The PDK used here is ASAP7 with modified .lib files: the timing, capacitance and power values were changed, while the .lef, .gds and wire RC files are unchanged. All results below are for the modified .lib, and differ from what the original PDK gives.

===== config.mk =====
export PLATFORM = asap7
export DESIGN_NAME = id_ex_stage_register
export DESIGN_NICKNAME = d
export VERILOG_FILES = /design/src/rtl/id_ex_stage_register_pkg.sv /design/src/rtl/id_ex_stage_register_hazard_detection_unit.sv /design/src/rtl/id_ex_stage_register.sv
export SDC_FILE = /design/constraint.sdc
export NUM_CORES = 1
export LEC_CHECK = 0
export ABC_AREA = 1
export BUFFER_PORTS_ARGS = -buffer_cell BUFx2_ASAP7_75t_R
export CAP_MARGIN = 0
export CORE_ASPECT_RATIO = 1.25
export CORE_MARGIN = 1.2
export CORE_UTILIZATION = 55
export CORNER = TC
export CTS_CLUSTER_SIZE = 20
export DETAILED_ROUTE_END_ITERATION = 6
export GPL_ROUTABILITY_DRIVEN = 0
export PLACE_DENSITY_LB_ADDON = 0.15
export SYNTH_ARGS = -nofsm -noshare
export SYNTH_HDL_FRONTEND = slang
export SYNTH_SLANG_ARGS = --single-unit
export TC_NLDM_LIB_FILES = /design/modified/asap7sc7p5t_AO_RVT_TT_nldm_211120.lib /design/modified/asap7sc7p5t_INVBUF_RVT_TT_nldm_220122.lib /design/modified/asap7sc7p5t_OA_RVT_TT_nldm_211120.lib /design/modified/asap7sc7p5t_SIMPLE_RVT_TT_nldm_211120.lib /design/modified/asap7sc7p5t_SEQ_RVT_TT_nldm_220123.lib

===== constraint.sdc =====
# times in ps, capacitances in fF
create_clock -name clk -period 815 [get_ports clk]
set_input_delay 163 -clock clk [delete_from_list [all_inputs] [get_ports clk]]
set_output_delay 163 -clock clk [all_outputs]
set_load 1 [all_outputs]

===== src/rtl/id_ex_stage_register_pkg.sv =====
// Shared pipeline types for the segmented RISC-V core: ALU opcode classes and
// per-stage control bundles, each with a NOP/bubble constant.
package id_ex_stage_register_pkg;

  localparam logic [1:0] AluOpLdSt   = 2'b00;
  localparam logic [1:0] AluOpBranch = 2'b01;
  localparam logic [1:0] AluOpRType  = 2'b10;
  localparam logic [1:0] AluOpIType  = 2'b11;

  typedef struct packed {
    logic [1:0] alu_op;
    logic       alu_src;
  } ex_ctrl_t;

  typedef struct packed {
    logic mem_read;
    logic mem_write;
    logic branch;
  } mem_ctrl_t;

  typedef struct packed {
    logic reg_write;
    logic mem_to_reg;
  } wb_ctrl_t;

  localparam ex_ctrl_t  ExCtrlNop  = '{alu_op: AluOpLdSt, alu_src: 1'b0};
  localparam mem_ctrl_t MemCtrlNop = '{mem_read: 1'b0, mem_write: 1'b0, branch: 1'b0};
  localparam wb_ctrl_t  WbCtrlNop  = '{reg_write: 1'b0, mem_to_reg: 1'b0};

endpackage


===== src/rtl/id_ex_stage_register_hazard_detection_unit.sv =====
// Load-use hazard detector: the load in EX writes a register that the
// instruction in decode reads, so decode must wait one cycle.
module id_ex_stage_register_hazard_detection_unit #(
  parameter int unsigned REG_ADDR_WIDTH = 5
) (
  input  logic                      ex_valid_in,
  input  logic                      ex_mem_read_in,
  input  logic [REG_ADDR_WIDTH-1:0] ex_rd_in,
  input  logic                      id_valid_in,
  input  logic [REG_ADDR_WIDTH-1:0] id_rs1_in,
  input  logic [REG_ADDR_WIDTH-1:0] id_rs2_in,
  input  logic                      id_uses_rs1_in,
  input  logic                      id_uses_rs2_in,
  output logic                      hazard_out
);

  logic w_rs1_match;
  logic w_rs2_match;
  logic w_ex_load;

  assign w_rs1_match = id_uses_rs1_in && (id_rs1_in == ex_rd_in);
  assign w_rs2_match = id_uses_rs2_in && (id_rs2_in == ex_rd_in);
  // x0 is never written, so a load targeting it cannot create a dependency
  assign w_ex_load   = ex_valid_in && ex_mem_read_in && (ex_rd_in != '0);
  assign hazard_out  = w_ex_load && id_valid_in && (w_rs1_match || w_rs2_match);

endmodule


===== src/rtl/id_ex_stage_register.sv =====
// ID/EX pipeline register with load-use bubble insertion, stall/flush
// handling and a saturating count of inserted bubbles.
module id_ex_stage_register
  import id_ex_stage_register_pkg::*;
#(
  parameter int unsigned DATA_WIDTH     = 32,
  parameter int unsigned REG_ADDR_WIDTH = 5,
  parameter int unsigned CNT_WIDTH      = 16
) (
  input  logic                      clk,
  input  logic                      rst,
  input  logic                      valid_in,
  input  logic [DATA_WIDTH-1:0]     pc_in,
  input  logic [DATA_WIDTH-1:0]     read_data_1_in,
  input  logic [DATA_WIDTH-1:0]     read_data_2_in,
  input  logic [DATA_WIDTH-1:0]     immediate_gen_in,
  input  logic [REG_ADDR_WIDTH-1:0] rs1_in,
  input  logic [REG_ADDR_WIDTH-1:0] rs2_in,
  input  logic [REG_ADDR_WIDTH-1:0] rd_in,
  input  logic                      uses_rs1_in,
  input  logic                      uses_rs2_in,
  input  logic [2:0]                funct3_in,
  input  logic                      funct7_b30_in,
  input  logic [1:0]                alu_op_in,
  input  logic                      alu_src_in,
  input  logic                      mem_read_in,
  input  logic                      mem_write_in,
  input  logic                      branch_in,
  input  logic                      reg_write_in,
  input  logic                      mem_to_reg_in,
  input  logic                      stall_in,
  input  logic                      flush_in,
  output logic                      valid_out,
  output logic [DATA_WIDTH-1:0]     pc_out,
  output logic [DATA_WIDTH-1:0]     read_data_1_out,
  output logic [DATA_WIDTH-1:0]     read_data_2_out,
  output logic [DATA_WIDTH-1:0]     immediate_gen_out,
  output logic [REG_ADDR_WIDTH-1:0] rs1_out,
  output logic [REG_ADDR_WIDTH-1:0] rs2_out,
  output logic [REG_ADDR_WIDTH-1:0] rd_out,
  output logic                      uses_rs1_out,
  output logic                      uses_rs2_out,
  output logic [2:0]                funct3_out,
  output logic                      funct7_b30_out,
  output logic [1:0]                alu_op_out,
  output logic                      alu_src_out,
  output logic                      mem_read_out,
  output logic                      mem_write_out,
  output logic                      branch_out,
  output logic                      reg_write_out,
  output logic                      mem_to_reg_out,
  output logic                      hazard_stall_out,
  output logic [CNT_WIDTH-1:0]      bubble_count_out
);

  logic                      r_valid;
  logic [DATA_WIDTH-1:0]     r_pc, r_rd1, r_rd2, r_imm;
  logic [REG_ADDR_WIDTH-1:0] r_rs1, r_rs2, r_rd;
  logic                      r_uses_rs1, r_uses_rs2;
  logic [2:0]                r_funct3;
  logic                      r_funct7_b30;
  ex_ctrl_t                  r_ex;
  mem_ctrl_t                 r_mem;
  wb_ctrl_t                  r_wb;
  logic [CNT_WIDTH-1:0]      r_cnt;

  logic                      w_hazard;
  ex_ctrl_t                  w_ex_in;
  mem_ctrl_t                 w_mem_in;
  wb_ctrl_t                  w_wb_in;
  logic [CNT_WIDTH-1:0]      w_cnt_inc;

  id_ex_stage_register_hazard_detection_unit #(
    .REG_ADDR_WIDTH (REG_ADDR_WIDTH)
  ) u_hdu (
    .ex_valid_in    (r_valid),
    .ex_mem_read_in (r_mem.mem_read),
    .ex_rd_in       (r_rd),
    .id_valid_in    (valid_in),
    .id_rs1_in      (rs1_in),
    .id_rs2_in      (rs2_in),
    .id_uses_rs1_in (uses_rs1_in),
    .id_uses_rs2_in (uses_rs2_in),
    .hazard_out     (w_hazard)
  );

  // An empty decode slot must not carry side-effecting control into EX
  assign w_ex_in   = valid_in ? '{alu_op: alu_op_in, alu_src: alu_src_in} : ExCtrlNop;
  assign w_mem_in  = valid_in ? '{mem_read: mem_read_in, mem_write: mem_write_in,
                                  branch: branch_in} : MemCtrlNop;
  assign w_wb_in   = valid_in ? '{reg_write: reg_write_in, mem_to_reg: mem_to_reg_in}
                              : WbCtrlNop;
  assign w_cnt_inc = (r_cnt == '1) ? r_cnt : r_cnt + CNT_WIDTH'(1);

  always_ff @(posedge clk) begin
    if (rst || flush_in || (!stall_in && w_hazard)) begin
      r_valid      <= 1'b0;
      r_pc         <= '0;
      r_rd1        <= '0;
      r_rd2        <= '0;
      r_imm        <= '0;
      r_rs1        <= '0;
      r_rs2        <= '0;
      r_rd         <= '0;
      r_uses_rs1   <= 1'b0;
      r_uses_rs2   <= 1'b0;
      r_funct3     <= '0;
      r_funct7_b30 <= 1'b0;
      r_ex         <= ExCtrlNop;
      r_mem        <= MemCtrlNop;
      r_wb         <= WbCtrlNop;
      r_cnt        <= rst ? '0 : w_cnt_inc;
    end else if (!stall_in) begin
      r_valid      <= valid_in;
      r_pc         <= pc_in;
      r_rd1        <= read_data_1_in;
      r_rd2        <= read_data_2_in;
      r_imm        <= immediate_gen_in;
      r_rs1        <= rs1_in;
      r_rs2        <= rs2_in;
      r_rd         <= rd_in;
      r_uses_rs1   <= uses_rs1_in;
      r_uses_rs2   <= uses_rs2_in;
      r_funct3     <= funct3_in;
      r_funct7_b30 <= funct7_b30_in;
      r_ex         <= w_ex_in;
      r_mem        <= w_mem_in;
      r_wb         <= w_wb_in;
    end
  end

  assign valid_out         = r_valid;
  assign pc_out            = r_pc;
  assign read_data_1_out   = r_rd1;
  assign read_data_2_out   = r_rd2;
  assign immediate_gen_out = r_imm;
  assign rs1_out           = r_rs1;
  assign rs2_out           = r_rs2;
  assign rd_out            = r_rd;
  assign uses_rs1_out      = r_uses_rs1;
  assign uses_rs2_out      = r_uses_rs2;
  assign funct3_out        = r_funct3;
  assign funct7_b30_out    = r_funct7_b30;
  assign alu_op_out        = r_ex.alu_op;
  assign alu_src_out       = r_ex.alu_src;
  assign mem_read_out      = r_mem.mem_read;
  assign mem_write_out     = r_mem.mem_write;
  assign branch_out        = r_mem.branch;
  assign reg_write_out     = r_wb.reg_write;
  assign mem_to_reg_out    = r_wb.mem_to_reg;
  assign hazard_stall_out  = w_hazard;
  assign bubble_count_out  = r_cnt;

endmodule


===== asap7_excerpts/config.mk =====
# Excerpt of asap7/config.mk
# The design's config.mk overrides what is set with ?=.
export DONT_USE_CELLS          = *x1p*_ASAP7* *xp*_ASAP7*
export DONT_USE_CELLS          += SDF* ICG*
export PLACE_DENSITY ?= 0.60
export MIN_ROUTING_LAYER       ?= M2
export MIN_CLK_ROUTING_LAYER   ?= M4
export MAX_ROUTING_LAYER       ?= M7

===== asap7_excerpts/tech.lef =====
# Excerpt of asap7/lef/asap7_tech_1x_201209.lef
LAYER M2
  TYPE ROUTING ;
  DIRECTION HORIZONTAL ;
  WIDTH 0.018 ;
  PITCH 0.045 0.036 ;
END M2
LAYER M3
  TYPE ROUTING ;
  DIRECTION VERTICAL ;
  PITCH 0.036 ;
  WIDTH 0.018 ;
END M3
LAYER M4
  TYPE ROUTING ;
  DIRECTION HORIZONTAL ;
  PITCH 0.048 ;
  WIDTH 0.024 ;
END M4
LAYER M5
  TYPE ROUTING ;
  DIRECTION VERTICAL ;
  PITCH 0.048 ;
  WIDTH 0.024 ;
END M5
LAYER M6
  TYPE ROUTING ;
  DIRECTION HORIZONTAL ;
  PITCH 0.064 ;
  WIDTH 0.032 ;
END M6
LAYER M7
  TYPE ROUTING ;
  DIRECTION VERTICAL ;
  PITCH 0.064 ;
  WIDTH 0.032 ;
  TYPE ROUTING ;
  DIRECTION VERTICAL ;
END M7
# Excerpt of asap7/lef/asap7sc7p5t_28_R_1x_220121a.lef
SITE asap7sc7p5t
  CLASS CORE ;
  SIZE 0.054 BY 0.270 ;
END asap7sc7p5t

===== asap7_excerpts/setRC.tcl =====
# Excerpt of asap7/setRC.tcl
# kohm/um and fF/um, for estimates until the routed wires are extracted.
set_layer_rc -layer M2 -resistance 4.62311E-02 -capacitance 1.84542E-01
set_layer_rc -layer M3 -resistance 3.63251E-02 -capacitance 1.53955E-01
set_layer_rc -layer M4 -resistance 2.03083E-02 -capacitance 1.89434E-01
set_layer_rc -layer M5 -resistance 1.93005E-02 -capacitance 1.71593E-01
set_layer_rc -layer M6 -resistance 1.18619E-02 -capacitance 1.76146E-01
set_layer_rc -layer M7 -resistance 1.25311E-02 -capacitance 1.47030E-01
set_wire_rc -signal -resistance 3.23151E-02 -capacitance 1.73323E-01
set_wire_rc -clock -resistance 5.13971E-02 -capacitance 1.44549E-01

===== asap7_excerpts/modified/cells.lib =====
/* modified .lib: these are not the original PDK's values */
/* An excerpt, not the whole library; the values are the modified ones that the flow read. Cells:
   for some kinds of gate, the type with the most total area after synthesis (run 1). Some cells of
   the worst setup path after layout (run 1) are included. Delay tables are given for some arcs of
   that path, cut to the rows and columns near its slews and loads. Where several tables fit an
   arc's edges, the slowest sets its delay; tables that set no delay on this path are left out. The
   other tables are samples, cut to their first index points. Units and nominal conditions, the same
   in each file, are given once. Other cells, attributes and tables are omitted. */
/* /design/modified/asap7sc7p5t_AO_RVT_TT_nldm_211120.lib (modified) */
library (asap7sc7p5t_AO_RVT_TT_nldm_211120) {
  delay_model : table_lookup;
  capacitive_load_unit (1,ff);
  leakage_power_unit : "1pW";
  time_unit : "1ps";
  voltage_unit : "1V";
  nom_voltage : 0.7;
  lu_table_template (delay_template_7x7_x1) {
    variable_1 : input_net_transition;
    variable_2 : total_output_net_capacitance;
  }
  cell (AO21x1_ASAP7_75t_R) {
    area : 0.08748;
    leakage_power () {
      value : 115.266;
    }
    pin (Y) {
      direction : output;
      function : "(A1 * A2) + (B)";
      timing () {
        related_pin : "A1";
        timing_sense : positive_unate;
        timing_type : combinational;
        cell_rise (delay_template_7x7_x1) {
          index_1 ("5, 10");
          index_2 ("0.72, 1.44, 2.88");
          values ( \
            "23.3916, 27.9828, 36.3254", \
            "24.9459, 29.5349, 37.8699" \
          );
        }
      }
    }
    pin (A1) {
      direction : input;
      capacitance : 0.611627;
    }
    pin (A2) {
      direction : input;
      capacitance : 0.627022;
    }
    pin (B) {
      direction : input;
      capacitance : 0.627811;
    }
  }
}
/* /design/modified/asap7sc7p5t_INVBUF_RVT_TT_nldm_220122.lib (modified) */
library (asap7sc7p5t_INVBUF_RVT_TT_nldm_211120) {
  lu_table_template (delay_template_7x7_x1) {
    variable_1 : input_net_transition;
    variable_2 : total_output_net_capacitance;
  }
  cell (BUFx2_ASAP7_75t_R) {
    area : 0.0729;
    leakage_power () {
      value : 185.539;
    }
    pin (Y) {
      direction : output;
      function : "A";
      timing () {
        related_pin : "A";
        timing_sense : positive_unate;
        timing_type : combinational;
        cell_fall (delay_template_7x7_x1) {
          index_1 ("5, 10, 20, 40");
          index_2 ("1.44, 2.88");
          values ( \
            "17.3609, 20.2266", \
            "18.945, 21.8312", \
            "22.4042, 25.21", \
            "28.455, 31.4163" \
          );
        }
      }
    }
    pin (A) {
      direction : input;
      capacitance : 0.507565;
    }
  }
  cell (INVx1_ASAP7_75t_R) {
    area : 0.04374;
    leakage_power () {
      value : 59.3442;
    }
    pin (Y) {
      direction : output;
      function : "!A";
      timing () {
        related_pin : "A";
        timing_sense : negative_unate;
        timing_type : combinational;
        cell_fall (delay_template_7x7_x1) {
          index_1 ("20, 40, 80, 160");
          index_2 ("0.72, 1.44");
          values ( \
            "14.5528, 19.259", \
            "19.1074, 25.6645", \
            "24.9948, 34.1538", \
            "32.4266, 44.984" \
          );
        }
      }
    }
    pin (A) {
      direction : input;
      capacitance : 0.818305;
    }
  }
}
/* /design/modified/asap7sc7p5t_OA_RVT_TT_nldm_211120.lib (modified) */
library (asap7sc7p5t_OA_RVT_TT_nldm_211120) {
  lu_table_template (delay_template_7x7_x1) {
    variable_1 : input_net_transition;
    variable_2 : total_output_net_capacitance;
  }
  cell (OAI21x1_ASAP7_75t_R) {
    area : 0.11664;
    leakage_power () {
      value : 133.081;
    }
    pin (Y) {
      direction : output;
      function : "(!A1 * !A2) + (!B)";
      timing () {
        related_pin : "A1";
        timing_sense : negative_unate;
        timing_type : combinational;
        cell_rise (delay_template_7x7_x1) {
          index_1 ("10, 20, 40, 80");
          index_2 ("2.88, 5.76, 11.52");
          values ( \
            "24.9106, 38.5156, 65.7709", \
            "28.9558, 42.5431, 69.6786", \
            "36.9562, 50.877, 77.768", \
            "48.7456, 66.4144, 94.4706" \
          );
        }
      }
    }
    pin (A1) {
      direction : input;
      capacitance : 1.25701;
    }
    pin (A2) {
      direction : input;
      capacitance : 1.07632;
    }
    pin (B) {
      direction : input;
      capacitance : 1.41328;
    }
  }
}
/* /design/modified/asap7sc7p5t_SIMPLE_RVT_TT_nldm_211120.lib (modified) */
library (asap7sc7p5t_SIMPLE_RVT_TT_nldm_211120) {
  lu_table_template (delay_template_7x7_x1) {
    variable_1 : input_net_transition;
    variable_2 : total_output_net_capacitance;
  }
  power_lut_template (power_template_7x7_x1) {
    variable_1 : input_transition_time;
    variable_2 : total_output_net_capacitance;
  }
  cell (AND2x2_ASAP7_75t_R) {
    area : 0.08748;
    leakage_power () {
      value : 238.16;
    }
    pin (Y) {
      direction : output;
      function : "(A * B)";
      timing () {
        related_pin : "A";
        timing_sense : positive_unate;
        timing_type : combinational;
        cell_rise (delay_template_7x7_x1) {
          index_1 ("5, 10");
          index_2 ("1.44, 2.88");
          values ( \
            "29.2362, 34.6273", \
            "31.0586, 36.4335" \
          );
        }
      }
      internal_power () {
        related_pin : "B";
        rise_power (power_template_7x7_x1) {
          index_1 ("5, 10");
          index_2 ("1.44, 2.88");
          values ( \
            "0.138327, 0.144589", \
            "0.135655, 0.141848" \
          );
        }
      }
    }
    pin (A) {
      direction : input;
      capacitance : 0.512326;
    }
    pin (B) {
      direction : input;
      capacitance : 0.557901;
    }
  }
  cell (NAND2x1_ASAP7_75t_R) {
    area : 0.08748;
    leakage_power () {
      value : 93.0602;
    }
    pin (Y) {
      direction : output;
      function : "(!A) + (!B)";
      timing () {
        related_pin : "A";
        timing_sense : negative_unate;
        timing_type : combinational;
        cell_rise (delay_template_7x7_x1) {
          index_1 ("10, 20, 40");
          index_2 ("0.72, 1.44, 2.88");
          values ( \
            "13.4227, 16.8209, 23.217", \
            "17.4833, 20.8175, 27.2928", \
            "23.678, 28.1055, 35.6812" \
          );
        }
      }
    }
    pin (A) {
      direction : input;
      capacitance : 1.28724;
    }
    pin (B) {
      direction : input;
      capacitance : 1.28743;
    }
  }
  cell (NOR2x1_ASAP7_75t_R) {
    area : 0.08748;
    leakage_power () {
      value : 106.682;
    }
    pin (Y) {
      direction : output;
      function : "(!A * !B)";
      internal_power () {
        related_pin : "B";
        rise_power (power_template_7x7_x1) {
          index_1 ("5, 10");
          index_2 ("0.72, 1.44");
          values ( \
            "0.177903, 0.18139", \
            "0.172263, 0.177628" \
          );
        }
      }
    }
    pin (A) {
      direction : input;
      capacitance : 1.17159;
    }
    pin (B) {
      direction : input;
      capacitance : 1.1901;
    }
  }
  cell (NOR3x1_ASAP7_75t_R) {
    area : 0.16038;
    pin (Y) {
      direction : output;
      function : "(!A * !B * !C)";
      timing () {
        related_pin : "A";
        timing_sense : negative_unate;
        timing_type : combinational;
        cell_fall (delay_template_7x7_x1) {
          index_1 ("20, 40, 80");
          index_2 ("0.72, 1.44");
          values ( \
            "13.5944, 16.7589", \
            "17.7001, 21.8843", \
            "23.4859, 29.1092" \
          );
        }
      }
    }
    pin (A) {
      direction : input;
      capacitance : 1.53953;
    }
    pin (B) {
      direction : input;
      capacitance : 1.49551;
    }
    pin (C) {
      direction : input;
      capacitance : 1.44518;
    }
  }
  cell (OR3x1_ASAP7_75t_R) {
    area : 0.08748;
    leakage_power () {
      value : 148.18;
    }
    pin (Y) {
      direction : output;
      function : "(A) + (B) + (C)";
      timing () {
        related_pin : "A";
        timing_sense : positive_unate;
        timing_type : combinational;
        cell_rise (delay_template_7x7_x1) {
          index_1 ("5, 10");
          index_2 ("0.72, 1.44, 2.88");
          values ( \
            "15.9656, 19.638, 26.6168", \
            "17.9765, 21.6419, 28.6318" \
          );
        }
      }
    }
    pin (A) {
      direction : input;
      capacitance : 0.621084;
    }
    pin (B) {
      direction : input;
      capacitance : 0.580715;
    }
    pin (C) {
      direction : input;
      capacitance : 0.581015;
    }
  }
  cell (XOR2x2_ASAP7_75t_R) {
    area : 0.16038;
    leakage_power () {
      value : 265.617;
    }
    pin (Y) {
      direction : output;
      function : "(A * !B) + (!A * B)";
      timing () {
        related_pin : "B";
        timing_sense : positive_unate;
        timing_type : combinational;
        when : "!A";
        cell_fall (delay_template_7x7_x1) {
          index_1 ("10, 20");
          index_2 ("1.44, 2.88");
          values ( \
            "33.1812, 37.521", \
            "36.361, 40.7044" \
          );
        }
      }
    }
    pin (A) {
      direction : input;
      capacitance : 1.2063;
    }
    pin (B) {
      direction : input;
      capacitance : 1.27336;
    }
  }
}
/* /design/modified/asap7sc7p5t_SEQ_RVT_TT_nldm_220123.lib (modified) */
library (asap7sc7p5t_SEQ_RVT_TT_nldm_220123) {
  lu_table_template (delay_template_7x7) {
    variable_1 : input_net_transition;
    variable_2 : total_output_net_capacitance;
  }
  power_lut_template (passive_power_template_7x1) {
    variable_1 : input_transition_time;
  }
  cell (DFFHQNx1_ASAP7_75t_R) {
    area : 0.2916;
    leakage_power () {
      value : 340.011;
    }
    pin (QN) {
      direction : output;
      function : "IQN";
      timing () {
        related_pin : "CLK";
        timing_sense : non_unate;
        timing_type : rising_edge;
        cell_rise (delay_template_7x7) {
          index_1 ("5, 10");
          index_2 ("0.72, 1.44");
          values ( \
            "44.0725, 48.653", \
            "45.6946, 50.2803" \
          );
        }
      }
    }
    pin (CLK) {
      direction : input;
      capacitance : 0.617157;
      internal_power () {
        when : "(!D * !QN)";
        fall_power (passive_power_template_7x1) {
          index_1 ("5, 10, 20");
          values ( \
            "0.401686, 0.399284, 0.395154" \
          );
        }
      }
    }
    pin (D) {
      direction : input;
      capacitance : 0.726469;
    }
    ff (IQN,IQNN) {
      clocked_on : "CLK";
      next_state : "!D";
    }
  }
}

# results with the modified .lib
# After elaboration in Yosys (flattened, before gate mapping)
# Cells that the tools add are included.
# op_classes
addsub,1
n_eq_ne,4
n_mux,4
n_reduce_logical,13
# ops
op,n
adder 16 x 1 -> 16 bit (second input constant),1
equality test 16 bit (second input constant),1
2-to-1 mux 16 bit,1
equality test 5 bit,2
logical AND 1 bit,7
2-to-1 mux 3 bit,2
nonzero test 5 bit,1
logical OR 1 bit,3
2-to-1 mux 2 bit,1
inequality test 2 bit (second input constant),1
AND reduction 2 bit,1
zero test 1 bit,1
# totals
reg_bits,174
input_bits,162
output_inout_bits,175
wordCells,42

# Logic depth before layout (Yosys ltp)
# Gate-level depths: netlist (run 1).
# logic_depth
word_depth,7
mapped_depth,11
mapped_depth_nobuf,9

# Hierarchy
# A second synthesis (run 1) with hierarchy kept.
# hier_totals
hier_cells,1022
hier_area_um2,119.192
# by_module_without_submodules
mod,n_inst,cells_each,area_each_um2,seq_area_each_um2
id_ex_stage_register,1,997,116.071,50.738
id_ex_stage_register_hazard_detection_unit,1,25,3.120,0.000

# Least setup slack after synthesis (run 1)
# OpenSTA, ideal clock, no wires.
# synth_path
path_kind,input port to output port
start,in rs1_in[4]
end,out hazard_stall_out
t_arrival_ps,282.6
required_time_ps,652.0
setup_slack_ps,369.4
stages,5
path_buffers,0
cell_sequence,XOR2x2 NAND2x1 NOR3x1 OAI21x1 INVx1
# synth_via
elab_chain_cells,4
# synth_lines
item,line,text
"start, declared",id_ex_stage_register.sv:17,"input logic [REG_ADDR_WIDTH-1:0] rs1_in,"
equality test 5 bit,id_ex_stage_register_hazard_detection_unit.sv:21,assign w_rs1_match = id_uses_rs1_in && (id_rs1_in == ex_rd_in);
logical AND 1 bit,id_ex_stage_register_hazard_detection_unit.sv:21,
logical OR 1 bit,id_ex_stage_register_hazard_detection_unit.sv:25,assign hazard_out = w_ex_load && id_valid_in && (w_rs1_match || w_rs2_match);
logical AND 1 bit,id_ex_stage_register_hazard_detection_unit.sv:25,
"end, declared",id_ex_stage_register.sv:52,"output logic hazard_stall_out,"
# No other way between the ends.

# Worst setup path after layout (run 1)
# layout_path
start,in rs1_in[1]
end,out hazard_stall_out
# The elaborated chain is that of the path after synthesis.

# The excerpt's cells in the synthesized netlist (run 1)
# synth_cells_by_type
lib_cell,n,area_um2
DFFHQNx1,174,50.738
NOR2x1,165,14.434
AND2x2,163,14.259
AO21x1,160,13.997
INVx1,175,7.654
OAI21x1,37,4.316
BUFx2,54,3.937
XOR2x2,12,1.925
NAND2x1,17,1.487
NOR3x1,5,0.802
OR3x1,6,0.525
other types (18),35,5.161
all cells,1003,119.235

# Worst setup path after layout (run 1), arc by arc
# Extracted parasitics: loads include the wires, and delays are computed at the effective capacitance, not at the whole load.
# layout_launch
path_kind,input port to output port
port_arrival_ps,163.0
# layout_arcs
lib_cell,arc,edges,wire_delay_in_ps,in_slew_ps,fanout,load_cap_fF,cell_delay_ps
BUFx2,A -> Y,fall -> fall,0.0,0.1,2,2.28,17.4
XOR2x2,B -> Y,fall -> fall,0.2,11.9,1,1.26,33.2
NAND2x1,A -> Y,fall -> rise,0.0,14.1,1,2.21,21.7
NOR3x1,A -> Y,rise -> fall,0.5,29.8,1,1.33,18.7
OAI21x1,A1 -> Y,fall -> rise,0.1,21.8,3,3.38,31.9
INVx1,A -> Y,rise -> fall,0.3,46.4,1,0.58,18.7
BUFx2,A -> Y,fall -> fall,0.0,20.2,1,1.54,22.6
# layout_capture
t_arrival_ps,328.5
required_time_ps,652.0
setup_slack_ps,323.5

# results with the modified .lib
==> results.json, run 1 <==
{
  "wire_per_inst_um": 1.752,
  "critPathCapture": "hazard_stall_out",
  "p_per_area_nw_per_um2": 3118,
  "drt_wl_total_um": 2526,
  "grt_setup_unrepaired": "no",
  "stdcell_area_sq_um": 149.4,
  "synth_top_area_share_pct": 42.55,
  "fill_cells": 1195,
  "max_freq_mhz": 2035,
  "whs_ps": 86.43,
  "regArea_sq_um": 50.74,
  "syn_avg_cell_area_sq_um": 0.1189,
  "setup_tns_ps": 0,
  "std_cell_rows": 60,
  "leakage_nw": 189.2,
  "timing.rr.start": "rd_out[0]",
  "crit_arrival_ps": 328,
  "fp.dieW_um": 15.57,
  "diodes": 0,
  "fin_nets": 1472,
  "port_buffers": 336,
  "firstDrtPassIters": 4,
  "num_vias": 8516,
  "initial_core_util_pct": 56.09,
  "clockBufferDepth": 2,
  "root_buffer": "BUFx4",
  "ys_top_cells_by_area": "DFFHQNx1, NOR2x1, AND2x2, AO21x1, INVx1",
  "fin_crit_sh_pct": 60.30,
  "setup_viol": 0,
  "cts_tree": "built",
  "area_growth_pct": 25.29,
  "synth_warnings": 1,
  "clk_pin_slew_ps": 18,
  "wl_m2_um": 861,
  "cts_setup_buffers": 0,
  "r2r_end": "read_data_1_out[13]",
  "layout-drive-gt1-share_pct": 43.27,
  "post-route-min-period_ps": 491.5,
  "placeableCoreArea_sq_um": 212.6,
  "insertion_delay_ps": 80,
  "drv_cap": 0,
  "yosysTopAreaCell": "DFFHQNx1",
  "syn_nets": 1165,
  "placed_area_sq_um": 143.8,
  "cts_hold_buf": 0,
  "synth.cell_area_sq_um": 119.2,
  "h-tree-depth": 4,
  "chipHeight_um": 18.86,
  "clkSinkCount": 174,
  "io_pins": 337,
  "die_area_sq_um": 293.6,
  "syn_inst": 1003,
  "ys_seq_area_share_pct": 42.55,
  "ys_types": 29,
  "layout_common_cells": "BUFx2, INVx1, DFFHQNx1, NOR2x1, AND2x2",
  "cp_max_fo": 3,
  "drv_slew": 0,
  "reg2reg_depth": 8,
  "relSlewSlack_pct": 22.88,
  "gr-total-overflow": 0,
  "holdCritPathClass": "reg -> reg",
  "final_common_cell": "BUFx2",
  "viasPerCell": 5.906,
  "finalHoldViolCount": 0,
  "grt_usage_pct": 10.31,
  "multi_input_area_sq_um": 55.54,
  "first_iter_violations": 203,
  "critical_path_class": "in -> out",
  "cts_buffers": 17,
  "grt_pass1_wl_um": 3955,
  "critPathCaptureType": "output pin",
  "ir_worst_vdd_uv": 1412,
  "grt_pass1_vias": 8162,
  "drc": 0,
  "grt_max_degree": 72,
  "crit_start": "rs1_in[1]",
  "cts_resized": 0,
  "status": "finished, final reports clean",
  "worst_pin_slew_ps": 246.8,
  "fin_worst_skew_ps": 7.177,
  "ant_nets": 0,
  "cp.required_ps": 652,
  "m4WireLength_um": 355,
  "synth-seq-cells": 174,
  "reg2reg_slack_ps": 382,
  "startpoint_type": "primary input",
  "wl_m3_um": 1101,
  "hpwlAfterDp_um": 1985
}
[critical path, stage by stage]
cell and delay, ps:
BUFx2 17, XOR2x2 33, NAND2x1 22, NOR3x1 19
OAI21x1 32, INVx1 19, BUFx2 23
[worst min path at each step]
stage                     slack (ps)                    to  cells past startpoint                 start
final                             86  bubble_count_out[11]                      3  bubble_count_out[11]
after global routing              91  bubble_count_out[11]                      3  bubble_count_out[11]
after CTS                         87  bubble_count_out[11]                      3  bubble_count_out[11]
after detailed placement          86  bubble_count_out[11]                      3  bubble_count_out[11]
after global placement            85  bubble_count_out[11]                      3  bubble_count_out[11]
after floorplan                   82  bubble_count_out[11]                      3  bubble_count_out[11]
[stage by stage]
stage / util (%) / power [mW] / setup slack [ps] / instances
4_1_cts: 70.27 / 0.4698 / 323.3 / 1442
6_report: 70.27 / 0.4658 / 323.5 / 1442
2_1_floorplan: - / 0.2449 / 369.4 / 1003
3_5_place_dp: 67.63 / 0.2670 / 304.4 / 1411
3_3_place_gp: 67.63 / 0.2666 / 304.8 / 1411
5_1_grt: 70.27 / 0.4793 / 316.6 / 1442
[per-layer routing]
| layer | global-route usage, % | share of wire (%) | vias to the layer above |
|---|---|---|---|
| M7 | 0 | 0 | - |
| M1 | - | - | 3625 |
| M4 | 6.109 | 14 | 192 |
| M2 | 20.09 | 34 | 4182 |
| M6 | 0 | 0 | 2 |
| M3 | 19.06 | 44 | 513 |
| M5 | 5.914 | 8.2 | 2 |
[sequential cells by signal, summed over array words and instances, names as in the netlist, 5 cells and up]
| signal | flops |
|---|---|
| immediate_gen_out | 32 |
| pc_out | 32 |
| rs1_out | 5 |
| bubble_count_out | 16 |
| rs2_out | 5 |
| rd_out | 5 |
| read_data_2_out | 32 |
| read_data_1_out | 32 |
[synthesized netlist by cell type]
master and instances:
INVx1 175, AO22x1 8, NAND3x2 2, XOR2x2 12
INVx8 1, INVx6 1, BUFx3 1, OR3x1 6
DFFHQNx1 174, AOI21x1 1, BUFx12 1, NAND3x1 2
AND3x2 1, OR4x2 1, INVx2 4, AND2x2 163
NOR2x1 165, OAI21x1 37, NAND2x2 2, AND3x1 1
NOR2x2 3, NAND2x1 17, NOR3x2 2, BUFx2 54
AO21x1 160, BUFx6f 2, NOR3x1 5, BUFx12f 1
OA21x2 1
[power breakdown]
part | leakage [nW] | internal, mW | switching [mW]
Combinational | 123 | 0.0333 | 0.0362
Sequential | 57.1 | 0.183 | 0.00742
Clock | 8.90 | 0.0813 | 0.124
[layout make-up]
type	count	area share [%]
clock buffers	18	2.333
inverters	181	5.485
multi-input cells	589	37.18
well taps	120	2.342
clock inverters	13	1.425
repair buffers	347	17.27
flip-flops and latches	174	33.96
[cell families (layout without fill, tap and decap cells)]
family                 count (synthesis)  count (layout)  share of synthesized area [%]
AND/OR/NAND/NOR                      370             370                          28.54
buffers and inverters                240             559                          10.87
AO/OA/AOI/OAI                        207             207                          16.42
flip-flops                           174             174                          42.55
XOR/XNOR                              12              12                          1.614
Note: power is estimated with default switching activity, not from simulation.
==> inputs of run 2 (changes only) <==
- ABC_AREA: 1 -> 0
- CORE_UTILIZATION: 55 -> 45
- clock period: 815 -> 445 ps (I/O delays scaled with it)
# results with the modified .lib
==> run 2 against run 1 <==
  * The flow now finishes with violations (setup timing)
  * Clock skew increased by 0.20 ps
  * Utilization fell by 9.9 points
  * Die area increased by 6.8%
  * Sequential cell count unchanged
==> results.json, run 2 <==
{
  "status": "finished, violations left",
  "violations": "setup timing",
  "max_freq_mhz": 2185,
  "first_iter_violations": 190,
  "ys_seq_area_share_pct": 48.17,
  "std_cell_rows": 62,
  "chipHeight_um": 19.50,
  "grt_max_degree": 150,
  "cp_max_fo": 4,
  "syn_avg_cell_area_sq_um": 0.1283,
  "ys_types": 27,
  "ys_top_cells_by_area": "DFFHQNx1, OA211x2, OR2x2, INVx1, BUFx2",
  "die_area_sq_um": 313.7,
  "synth_top_area_share_pct": 48.17,
  "diodes": 0,
  "yosys-top-cells-count": "INVx1, DFFHQNx1, OR2x2",
  "initial_core_util_pct": 46.24,
  "critical_path_class": "reg -> out",
  "wire_per_inst_um": 2.085,
  "setup_tns_ps": -12.70,
  "layout_common_cells": "BUFx2, INVx1, DFFHQNx1, OR2x2, OA211x2",
  "layout-drive-gt1-share_pct": 62.34,
  "area_growth_pct": 30.59,
  "cts_buffers": 17,
  "fin_crit_sh_pct": 102.9,
  "fp.dieW_um": 16.08,
  "io_pins": 337,
  "fin_nets": 1305,
  "placed_area_sq_um": 131.2,
  "finalHoldViolCount": 0,
  "synth_flop_cell": "DFFHQNx1",
  "yosysTopAreaCell": "DFFHQNx1",
  "final_common_cell": "BUFx2",
  "setup_ws_ps": -12.70,
  "syn_inst": 821,
  "insertion_delay_ps": 81,
  "drv_cap": 0,
  "synth_warnings": 1,
  "post-route-min-period_ps": 457.7,
  "relSlewSlack_pct": 5.146,
  "clockBufferDepth": 2,
  "crit_arrival_ps": 369,
  "holdCritPathClass": "reg -> reg",
  "placeableCoreArea_sq_um": 227.8,
  "pre_cts_ws_ps": 17.78,
  "firstDrtPassIters": 4,
  "grt_usage_pct": 10.09,
  "cts_tree": "built",
  "drv_slew": 0,
  "p_per_area_nw_per_um2": 6289,
  "gr-total-overflow": 0,
  "grt_setup_unrepaired": "yes",
  "finalPower_mw": 0.8651,
  "drt_wl_total_um": 2667,
  "cp.required_ps": 356,
  "hpwlAfterDp_um": 1969,
  "root_buffer": "BUFx4",
  "viasPerCell": 6.548,
  "leakage_nw": 173.5,
  "synthMostInstantiatedCell": "INVx1",
  "async_flop_share_pct": 0,
  "critPathCaptureType": "output pin",
  "ant_nets": 0,
  "ir_worst_vdd_uv": 3145,
  "whs_ps": 59.16,
  "h-tree-depth": 4,
  "synth.cell_area_sq_um": 105.3,
  "startpoint_type": "flop",
  "grt_pass1_vias": 7704,
  "worst_pin_slew_ps": 303.5,
  "fin_worst_skew_ps": 7.378,
  "port_buffers": 336,
  "clkSinkCount": 174,
  "clk_pin_slew_ps": 21,
  "stdcell_area_sq_um": 137.5,
  "num_vias": 8375,
  "setup_viol": 1,
  "drc": 0,
  "grt_pass1_wl_um": 4064,
  "syn_nets": 983,
  "synth-seq-cells": 174
}
run 2: changes by cell type in the layout (fill, tap and decap cells not counted), moves of 15 or more:
cell / delta
OR2x2: +153
OA211x2: +149
NAND2x1: -15
AO21x1: -144
AND2x2: -150
OAI21x1: -28
NOR2x1: -156
run 2: cell families (layout without fill, tap and decap cells):
| logic type | count (synthesis) | in the layout | synth area share, % |
|---|---|---|---|
| AO/OA/AOI/OAI | 195 | 195 | 21.43 |
| XOR/XNOR | 9 | 9 | 1.370 |
| buffers and inverters | 237 | 571 | 11.50 |
| flip-flops | 174 | 174 | 48.17 |
| AND/OR/NAND/NOR | 206 | 206 | 17.52 |
run 2: stage by stage:
| step | cells | util [%] |
|---|---|---|
| detailed placement | 1244 | 57.60 |
| finish | 1279 | 60.38 |
| global placement | 1244 | 57.60 |
| global route | 1279 | 60.38 |
| CTS | 1279 | 60.38 |
| floorplan | 821 | - |
run 2: timing repair:
| item | 4_1_cts | 5_1_grt |
|---|---|---|
| hold buffers | 0 | 0 |
| resized for setup | 1 | 0 |
| pin swaps | 4 | 0 |
| setup endpoints to repair | 1 | 1 |
| setup buffers | 4 | 0 |
| endpoints found under the hold margin | 0 | 0 |
run 2: path summary, 6_finish.rpt:
kind | from | slack (ps) | to | depth (start not counted)
max | rd_out[2] | -13 | hazard_stall_out | 5
min | bubble_count_out[15] | 59 | bubble_count_out[15] | 1
max reg2reg | rd_out[3] | 26 | read_data_1_out[8] | 7
min reg2reg | bubble_count_out[15] | 59 | bubble_count_out[15] | 1
run 2: critical path: stages (launching register included):
cell and delay [ps]:
DFFHQNx1 66, XOR2x2 50, AND4x1 45, AO32x2 44, AND5x1 61, BUFx3 20
run 2: final cells by class:
type	instances	area, sq um
clock buffer	19	3.689
clock inverter	12	2.289
fill	1305	90.25
inverter	182	8.004
multi-input combinational	410	42.47
sequential	174	50.74
tap	124	3.616
timing repair buffer	358	26.74
run 2: power breakdown:
group	switching, mW	total, mW	leakage [nW]	internal, mW
Combinational	0.0627	0.131	107	0.0683
Sequential	0.00799	0.346	57.4	0.338
Clock	0.232	0.388	9.25	0.156
run 2: per-layer routing:
metal	wire (um)	global-route usage [%]	part of all wire [%]	vias to the layer above
M3	1116	17.34	42	671
M2	979	22.45	37	4216
M4	371	5.574	14	195
M7	0	0	0	-
M6	0	0	0	0
M5	200	4.828	7.5	0
M1	-	-	-	3293
==> inputs of run 3 (changes only) <==
- CORE_MARGIN: 1.2 -> 1
- SLEW_MARGIN: not set -> 20
- SYNTH_HIERARCHICAL: not set -> 1
- SYNTH_MINIMUM_KEEP_SIZE: not set -> 0
# results with the modified .lib
==> run 3 against run 2 <==
  * The flow now finishes without violations
  * Wire length fell by 1.0%
  * Combinational power barely moved
  * Sequential share of layout area down 0.11 points
  * Via count decreased by 1.4%
  * Synthesized area is 0.19% higher
  * Sequential power is essentially flat
  * Power fell by 1.1%
  * Non-clock buffer count rose by 3
  * Die area is 4.3% lower
  * Synthesized cell count decreased by 0.12%
  * Final area rose by 0.29%
  * First-iteration DRC count rose by 26%
==> results.json, run 3 <==
{
  "status": "finished, final reports clean",
  "die_area_sq_um": 300.1,
  "fin_util_pct": 59.36,
  "grt_usage_pct": 10.40,
  "layout_common_cells": "BUFx2, DFFHQNx1, INVx1, OR2x2, OA211x2",
  "yosysTopAreaCell": "DFFHQNx1",
  "grt_pass1_vias": 7714,
  "ys_types": 31,
  "h-tree-depth": 4,
  "synth_fa_ha_area_share_pct": 0,
  "min_to": "bubble_count_out[3]",
  "gr-total-overflow": 0,
  "drv_cap": 0,
  "post-route-min-period_ps": 430.9,
  "startpoint_type": "flop",
  "cp.required_ps": 356,
  "fill_cells": 1272,
  "synth_xor_area_share_pct": 1.534,
  "drc": 0,
  "wire_per_inst_um": 2.060,
  "placeableCoreArea_sq_um": 232.4,
  "drt_wl_total_um": 2639,
  "insertion_delay_ps": 80,
  "synthMostInstantiatedCell": "INVx1",
  "path_cells": "INVx2 -> XNOR2x2 -> AND4x1 -> AND3x1 -> OA21x2 -> BUFx2",
  "placed_cells": 1246,
  "synth-seq-cells": 174,
  "synth_top_area_share_pct": 48.08,
  "crit_arrival_ps": 342,
  "reg2reg_depth": 10,
  "async_flop_share_pct": 0,
  "yosys-top-cells-count": "INVx1, DFFHQNx1, OR2x2",
  "clkSinkCount": 174,
  "syn_nets": 982,
  "synth_warnings": 33,
  "cts_tree": "built",
  "num_vias": 8257,
  "leakage_nw": 176.6,
  "ys_seq_area_share_pct": 48.08,
  "chipHeight_um": 19.12,
  "hold-path-cell-count": 2,
  "fin_crit_sh_pct": 96.83,
  "critPathCaptureType": "output pin",
  "top_usage_layer": "M2",
  "critical_path_class": "reg -> out",
  "slowest_stage": "DFFHQNx1",
  "grt_max_degree": 159,
  "finalPower_mw": 0.8559,
  "initial_core_util_pct": 45.41,
  "placed_area_sq_um": 131.6,
  "fin_nets": 1305,
  "synth-simple-area-share_pct": 17.63,
  "pre_cts_ws_ps": -2.601,
  "relSlewSlack_pct": 47.58,
  "timing.rr.start": "rd_out[3]",
  "whs_ps": 38.54,
  "worst_pin_slew_ps": 167.8,
  "finalHoldViolCount": 0,
  "p_per_area_nw_per_um2": 6205,
  "synth.cell_area_sq_um": 105.5,
  "synth_flop_cell": "DFFHQNx1",
  "grt_pass1_wl_um": 3973,
  "fin_worst_skew_ps": 5.891,
  "finalNonFillerCells": 1281,
  "layout-drive-gt1-share_pct": 62.86,
  "grtUsagem4_pct": 6.208,
  "root_buffer": "BUFx4",
  "syn_inst": 820,
  "first_iter_violations": 240,
  "drv_slew": 0,
  "setup_tns_ps": 0,
  "final_common_cell": "BUFx2",
  "clockBufferDepth": 2,
  "diodes": 0,
  "ant_nets": 0,
  "cts_hold_buf": 0,
  "fp.dieW_um": 15.70,
  "area_growth_pct": 30.71,
  "ys_top_cells_by_area": "DFFHQNx1, OA211x2, OR2x2, INVx1, BUFx2",
  "ir_worst_vdd_uv": 2780,
  "synth-compound-area-share_pct": 21.26,
  "r2r_end": "bubble_count_out[5]",
  "stdcell_area_sq_um": 137.9,
  "reg2reg_slack_ps": 18,
  "slowest_delay_ps": 54,
  "cp_max_fo": 4,
  "use_m2_pct": 23.09,
  "viasPerCell": 6.446,
  "setup_viol": 0,
  "std_cell_rows": 63,
  "holdCritPathClass": "in -> reg",
  "clk_pin_slew_ps": 18,
  "firstDrtPassIters": 3,
  "max_freq_mhz": 2321,
  "use_m3_pct": 18.07,
  "min_from": "rst",
  "port_buffers": 336,
  "io_pins": 337,
  "synth_comb_area_leader": "compound AO/OA/AOI/OAI gates",
  "hpwlAfterDp_um": 1926,
  "syn_avg_cell_area_sq_um": 0.1287,
  "cts_buffers": 17,
  "setup_ws_ps": 14.09
}
-- run 3: power by group --
group,internal [mW],total (mW),switching (mW)
logic,0.0702,0.133,0.0629
clock network,0.167,0.375,0.208
registers,0.339,0.348,0.00840
-- run 3: worst max-delay path, delay by kind of cell (launching register included) --
| family | cells | cell delay (ps) |
|---|---|---|
| buffers and inverters | 2 | 46 |
| xor gates and xnor gates | 1 | 40 |
| DFF | 1 | 54 |
| AOI/OAI and AO/OA | 1 | 35 |
| and+or+nand+nor | 2 | 87 |
-- run 3: cells by family (layout without fill, tap and decap cells) --
family          count (synthesis)  after routing
buf+inv                       236            571
simple gates                  206            206
flops                         174            174
compound gates                194            194
xor+xnor                       10             10
-- run 3: layout make-up --
| type | instances | area [sq um] | area share (%) |
|---|---|---|---|
| Sequential cell | 174 | 50.74 | 36.78 |
| Multi-Input combinational cell | 410 | 42.66 | 30.93 |
| Timing Repair Buffer | 361 | 27.92 | 20.24 |
| Inverter | 179 | 7.990 | 5.792 |
| Clock buffer | 22 | 4.214 | 3.055 |
| Tap cell | 126 | 3.674 | 2.664 |
| Clock inverter | 9 | 0.7436 | 0.5391 |
-- run 3: layer usage --
metal | wire length, um | share of wire (%)
M3 | 1102 | 42
M6 | 0 | 0
M4 | 374 | 14
M2 | 999 | 38
M7 | 0 | 0
M5 | 163 | 6.2
-- run 3: repair_timing --
item,in CTS,in global routing
endpoints found under the hold margin,0,0
setup buffers,0,1
pin swaps,0,4
gates cloned,0,0
resized for setup,1,3
endpoints found under the setup margin,1,3
-- run 3: worst max path at each step --
stage	startpoint	endpoint	slack [ps]	cells after the start
6_report	rd_out[3]	hazard_stall_out	14	6
5_1_grt	rd_out[3]	hazard_stall_out	-0.02	6
4_1_cts	rd_out[0]	hazard_stall_out	0.9	6
3_5_place_dp	rs2_in[4]	bubble_count_out[12]	-3	10
3_3_place_gp	rs2_in[4]	bubble_count_out[12]	0.2	10
2_1_floorplan	rd_out[2]	bubble_count_out[2]	12	10
